==> src/rtl/car_link_pkg.sv <==
// Definitions shared by both ends of the car control link: the transmitter's
// state type, the width of the control byte and where each field sits in it.
package car_link_pkg;

   typedef enum logic [1:0] {
      IDLE  = 2'd0,
      START = 2'd1,
      DATA  = 2'd2,
      STOP  = 2'd3
   } link_state_t;

   localparam int DATA_BITS = 8;

   localparam int MODE_LSB     = 0;
   localparam int SPEED_LSB    = 2;
   localparam int BACKWARD_BIT = 4;
   localparam int RUN_BIT      = 5;
   localparam int LEFT_BIT     = 6;
   localparam int RIGHT_BIT    = 7;

   localparam logic [1:0] MODE_AUTO = 2'b10;

   // True when the mode field of a control byte selects autonomous driving.
   function automatic logic is_auto_mode(input logic [DATA_BITS-1:0] ctl);
      return (ctl[MODE_LSB +: 2] == MODE_AUTO);
   endfunction

endpackage

==> src/rtl/uart_baud_counter.sv <==
// Free-running bit-period timer. Counts 0..CLKS_PER_BIT-1 and wraps; clear
// restarts the count so bit boundaries line up with the start of a frame.
module uart_baud_counter #(
   parameter int CLKS_PER_BIT = 10417
) (
   input  logic clk,
   input  logic reset,
   input  logic clear,
   output logic bit_done
);

   localparam int CW = (CLKS_PER_BIT > 1) ? $clog2(CLKS_PER_BIT) : 1;
   localparam logic [CW-1:0] LAST = CW'(CLKS_PER_BIT - 1);

   logic [CW-1:0] cnt_r;

   // Bit-period counter: restart on clear, wrap after the last cycle of a bit.
   always_ff @(posedge clk or posedge reset) begin
      if (reset) begin
         cnt_r <= '0;
      end else if (clear) begin
         cnt_r <= '0;
      end else if (cnt_r == LAST) begin
         cnt_r <= '0;
      end else begin
         cnt_r <= cnt_r + CW'(1);
      end
   end

   assign bit_done = (cnt_r == LAST);

endmodule

==> src/rtl/car_control_tx.sv <==
// Controller-side transmitter for the car control link. Sends the control
// byte as an 8N1 UART frame whenever it changes, when asked to, or when the
// keepalive interval runs out. serial, busy and sent are all registered.
module car_control_tx
   import car_link_pkg::*;
#(
   parameter int CLKS_PER_BIT     = 10417,
   parameter int KEEPALIVE_CYCLES = 10000000
) (
   input  logic       clk,
   input  logic       reset,
   input  logic [7:0] control_in,
   input  logic       send_req,
   output logic       serial,
   output logic       busy,
   output logic       sent
);

   localparam bit KA_EN = (KEEPALIVE_CYCLES != 0);
   localparam int KA_W  = (KEEPALIVE_CYCLES > 1) ? $clog2(KEEPALIVE_CYCLES) : 1;
   localparam logic [KA_W-1:0] KA_MAX = KA_W'(KEEPALIVE_CYCLES - 1);

   link_state_t          state_r, state_s;
   logic [DATA_BITS-1:0] shift_r, shift_s;
   logic [DATA_BITS-1:0] last_sent_r, last_sent_s;
   logic                 pending_r, pending_s;
   logic [2:0]           bit_cnt_r, bit_cnt_s;
   logic [KA_W-1:0]      ka_cnt_r;
   logic                 serial_r, serial_s;
   logic                 busy_r, busy_s;
   logic                 sent_r, sent_s;
   logic                 start_s;
   logic                 trigger_s;
   logic                 expired_s;
   logic                 bit_done_s;

   uart_baud_counter #(
      .CLKS_PER_BIT(CLKS_PER_BIT)
   ) u_baud (
      .clk      (clk),
      .reset    (reset),
      .clear    (start_s),
      .bit_done (bit_done_s)
   );

   assign expired_s = KA_EN && (ka_cnt_r == KA_MAX);
   assign trigger_s = pending_r | send_req | (control_in != last_sent_r) | expired_s;

   // Keepalive timer: saturating count of cycles since the last frame start.
   always_ff @(posedge clk or posedge reset) begin
      if (reset) begin
         ka_cnt_r <= '0;
      end else if (!KA_EN) begin
         ka_cnt_r <= '0;
      end else if (start_s) begin
         ka_cnt_r <= '0;
      end else if (ka_cnt_r != KA_MAX) begin
         ka_cnt_r <= ka_cnt_r + KA_W'(1);
      end else begin
         ka_cnt_r <= ka_cnt_r;
      end
   end

   // Frame sequencer state and registered line outputs.
   always_ff @(posedge clk or posedge reset) begin
      if (reset) begin
         state_r     <= IDLE;
         shift_r     <= 8'h00;
         last_sent_r <= 8'h00;
         pending_r   <= 1'b0;
         bit_cnt_r   <= 3'd0;
         serial_r    <= 1'b1;
         busy_r      <= 1'b0;
         sent_r      <= 1'b0;
      end else begin
         state_r     <= state_s;
         shift_r     <= shift_s;
         last_sent_r <= last_sent_s;
         pending_r   <= pending_s;
         bit_cnt_r   <= bit_cnt_s;
         serial_r    <= serial_s;
         busy_r      <= busy_s;
         sent_r      <= sent_s;
      end
   end

   // Next state plus the output values the line will show next cycle.
   always_comb begin
      state_s     = state_r;
      shift_s     = shift_r;
      last_sent_s = last_sent_r;
      bit_cnt_s   = bit_cnt_r;
      pending_s   = pending_r | (send_req & (state_r != IDLE));
      start_s     = 1'b0;
      serial_s    = 1'b1;
      busy_s      = 1'b0;
      sent_s      = 1'b0;

      case (state_r)
         IDLE: begin
            if (trigger_s) begin
               state_s     = START;
               shift_s     = control_in;
               last_sent_s = control_in;
               pending_s   = 1'b0;
               bit_cnt_s   = 3'd0;
               start_s     = 1'b1;
               serial_s    = 1'b0;
               busy_s      = 1'b1;
            end else begin
               serial_s = 1'b1;
               busy_s   = 1'b0;
            end
         end
         START: begin
            busy_s = 1'b1;
            if (bit_done_s) begin
               state_s  = DATA;
               serial_s = shift_r[0];
            end else begin
               serial_s = 1'b0;
            end
         end
         DATA: begin
            busy_s = 1'b1;
            if (bit_done_s) begin
               if (bit_cnt_r == 3'(DATA_BITS - 1)) begin
                  state_s   = STOP;
                  bit_cnt_s = 3'd0;
                  serial_s  = 1'b1;
               end else begin
                  shift_s   = {1'b0, shift_r[DATA_BITS-1:1]};
                  bit_cnt_s = bit_cnt_r + 3'd1;
                  serial_s  = shift_r[1];
               end
            end else begin
               serial_s = shift_r[0];
            end
         end
         STOP: begin
            serial_s = 1'b1;
            if (bit_done_s) begin
               state_s = IDLE;
               busy_s  = 1'b0;
               sent_s  = 1'b1;
            end else begin
               busy_s = 1'b1;
            end
         end
         default: begin
            state_s = IDLE;
         end
      endcase
   end

   assign serial = serial_r;
   assign busy   = busy_r;
   assign sent   = sent_r;

endmodule
==> config.mk <==
export PLATFORM = asap7
export DESIGN_NAME = car_control_tx
export DESIGN_NICKNAME = d
export VERILOG_FILES = /design/src/rtl/car_link_pkg.sv /design/src/rtl/uart_baud_counter.sv /design/src/rtl/car_control_tx.sv
export SDC_FILE = /design/constraint.sdc
export NUM_CORES = 1
export LEC_CHECK = 0
export ABC_CLOCK_PERIOD_IN_PS = 630
export BUFFER_PORTS_ARGS = -buffer_cell BUFx2_ASAP7_75t_R
export CORE_ASPECT_RATIO = 2
export CORE_UTILIZATION = 40
export CORNER = BC
export DETAILED_ROUTE_END_ITERATION = 12
export HOLD_SLACK_MARGIN = 2.0
export PLACE_DENSITY = 0.6
export SLEW_MARGIN = 25
export SYNTH_ARGS = -nofsm -noshare
export SYNTH_HDL_FRONTEND = slang
export SYNTH_SLANG_ARGS = --single-unit
==> constraint.sdc <==
# times in ps, capacitances in fF
create_clock -name clk -period 630 [get_ports clk]
set_clock_uncertainty 15 [all_clocks]
set_input_delay 94.5 -clock clk [delete_from_list [all_inputs] [get_ports clk]]
set_output_delay 94.5 -clock clk [all_outputs]
set_load 3 [all_outputs]
==> results.json <==
{
  "die_y_um": 17.6,
  "clk_path_buf_depth": 2,
  "grt_pass1_vias": 2997,
  "worstMarginPinSlew_ps": 209,
  "timing.final.max_slew_violations": 0,
  "fp.dieW_um": 9.79,
  "dieArea_um2": 172,
  "synth.ff_latch_count": 63,
  "antenna_cells": 0,
  "place_area_um2": 54.5,
  "rsz0062_at_grt": "false",
  "slowest_delay_ps": 62,
  "ys_types": 32,
  "syn-instance-count": 313,
  "maxCapViolCount": 0,
  "routed-wl-m3_um": 512,
  "synth_ff_type": "DFFASRHQNx1",
  "cts_htree_levels": 3,
  "synth_seq_area_share_pct": 49.2,
  "yosysWarnings": 1,
  "path_delay_family": "simple AND/OR/NAND/NOR gates",
  "wl_per_cell_um": 1.71,
  "numPortBuffers": 13,
  "grt_usage_pct": 6.53,
  "critPathRequiredTime_ps": 647,
  "cp_slowest_cell": "NAND2x2",
  "grt_max_degree": 64,
  "rows": 57,
  "wirelength_um": 860,
  "m2_length_um": 289,
  "place.gp.congestion": 0.510,
  "crit_path_end_kind": "register",
  "cts_resized": 0,
  "cp-startpoint": "control_in[4]",
  "r2r_start": "last_sent_r[0]$_DFFE_PP0P_",
  "post-cts-setup-buffers": 0,
  "final_util_pct": 47.1,
  "critPathBufInv": 1,
  "cts.reportedPaths.clkPinSlew_ps": 16,
  "dr_total_vias": 3142,
  "clk_latency_ps": 46,
  "syn-mean-instance-area_um2": 0.155,
  "irDropWorstVdd_mv": 1.10,
  "num_io_pins": 14,
  "via_per_inst": 6.25,
  "drc": 0,
  "setup_viol_count_final": 0,
  "layout_common_cells": "DFFASRHQNx1 (63), TIEHIx1 (63), AND3x1 (35)",
  "min-delay-start": "ka_cnt_r[6]$_DFFE_PP0P_",
  "fin_setup_tns_ps": 0,
  "min_path_type": "register to register",
  "nNetsFinal": 397,
  "drive_gt1_share_pct": 23.7,
  "finalCritPeriodShare_pct": 50.9,
  "critPathArrivalTime_ps": 338,
  "first_iter_violations": 58,
  "area_delta_synth_final_pct": 15.5,
  "cts.sink_count": 63,
  "root_buffer": "BUFx4",
  "firstDrtPassIters": 3,
  "worstSetupStartpointType": "primary input",
  "initial_utilization_pct": 40.8,
  "wl_m4_um": 32,
  "netlist_area_um2": 48.5,
  "cts_buffers": 9,
  "fin_total_pwr_uw": 303,
  "finalInstanceArea_um2": 56.0,
  "critPathMaxFanout": 46,
  "ys_async_sr_fraction_pct": 100,
  "timing.slew.headroom_pct": 34.8,
  "ant_nets": 0,
  "grt_pass1_wl_um": 1440,
  "n_fill_cell": 657,
  "status": "finished clean",
  "hold_buffers": 0,
  "p_per_area_nw_per_um2": 5410,
  "hold_viol_final": 0,
  "cellLeakagePower_uw": 0.0252,
  "crit_chain": "BUFx2, XNOR2x2, OR4x1, OR5x1, AO21x2, NAND2x2, AND4x1",
  "core_area_um2": 119,
  "grt_overflow": 0,
  "dp.cells": 489,
  "instances_no_fill": 503,
  "crit_type": "primary input to register",
  "cts_tree": "built",
  "post-dp-hpwl_um": 618,
  "fmax_mhz": 3120,
  "period_needed_ps": 321
}
-- worst reg2reg max path, stage delays in order, from the launching register on --
cell and delay (ps):
DFFASRHQNx1 49, XNOR2x2 28, OR4x1 27, OR5x1 38, AO21x2 33, NAND2x2 64
AND4x1 42
-- area by class of cell --
cell class,instances,area [um2],share of cell area (%)
Sequential cell,63,23.9,42.6
Multi-Input combinational cell,210,22.5,40.1
Tap cell,114,3.32,5.93
Tie cell,63,2.76,4.92
Clock buffer,11,1.27,2.26
Inverter,26,1.15,2.06
Timing Repair Buffer,13,0.948,1.69
Clock inverter,3,0.233,0.416
-- sequential cells by signal, summed over array words and instances, names as in the netlist --
register / flops
state_r: 2
u_baud.cnt_r: 14
busy: 1
shift_r: 8
serial: 1
pending_r: 1
bit_cnt_r: 3
last_sent_r: 8
sent: 1
ka_cnt_r: 24
-- metrics by stage --
stage,worst slack (ps),hold slack [ps]
floorplan,336,22.8
global placement,265,24.6
detailed placement,264,25.0
CTS,311,25.7
global route,303,27.0
finish,309,25.4
-- cells in the mapped netlist, types with 2 or more instances --
cell type,count,area (um2)
OR4x1,9,0.919
AND2x2,10,0.875
OR3x2,3,0.306
BUFx2,10,0.729
OA211x2,6,0.700
DFFASRHQNx1,63,23.9
OR4x2,2,0.233
OR3x1,12,1.05
INVx1,26,1.14
NOR2x1,8,0.700
AO32x1,3,0.350
OA21x2,12,1.22
XNOR2x2,13,2.08
AND3x1,35,3.06
OR2x2,5,0.437
AND4x1,10,1.02
AO21x1,8,0.700
NAND2x1,17,1.49
AOI21x1,3,0.350
AO221x1,7,1.02
AND5x1,2,0.233
BUFx3,3,0.262
NAND3x1,2,0.321
OR5x1,4,0.467
OAI21x1,25,2.92
OR2x4,4,0.467
XOR2x2,6,0.962
-- cell families (layout without fill, tap and decap cells) --
logic type | after synthesis | after routing | synth area share (%)
XOR/XNOR | 20 | 20 | 6.64
AND/OR/NAND/NOR | 125 | 125 | 24.5
AO/OA/AOI/OAI | 65 | 65 | 15.2
flip-flops | 63 | 63 | 49.2
buffers and inverters | 39 | 53 | 4.39
other | 1 | 63 | 0.0902
-- layer usage --
metal / part of all wire, % / vias to the layer above / global-route usage, %
M1: - / 1185 / -
M7: 0 / - / 0
M6: 0 / 0 / 0
M3: 60 / 93 / 15.4
M2: 34 / 1839 / 12.1
M4: 3.7 / 25 / 1.52
M5: 3.0 / 0 / 2.47
-- where the power goes --
| part | total (uW) | switching, uW | internal (uW) |
|---|---|---|---|
| Sequential | 151 | 19.8 | 131 |
| Clock | 105 | 53.9 | 50.7 |
| Combinational | 47.6 | 20.0 | 27.5 |
| Total | 303 | 93.7 | 209 |
-- final timing paths --
path                       depth (start not counted)                   endpoint  slack [ps]
max                                                7  u_baud.cnt_r[5]$_DFF_PP0_         309
min reg2reg                                        1    ka_cnt_r[6]$_DFFE_PP0P_          25
max reg2reg                                        6  u_baud.cnt_r[5]$_DFF_PP0_         321
max in group asynchronous                          2           serial$_DFF_PP1_         447
min in group asynchronous                          2  u_baud.cnt_r[8]$_DFF_PP0_          78
min                                                1    ka_cnt_r[6]$_DFFE_PP0P_          25
(Power assumes the default switching activity.)
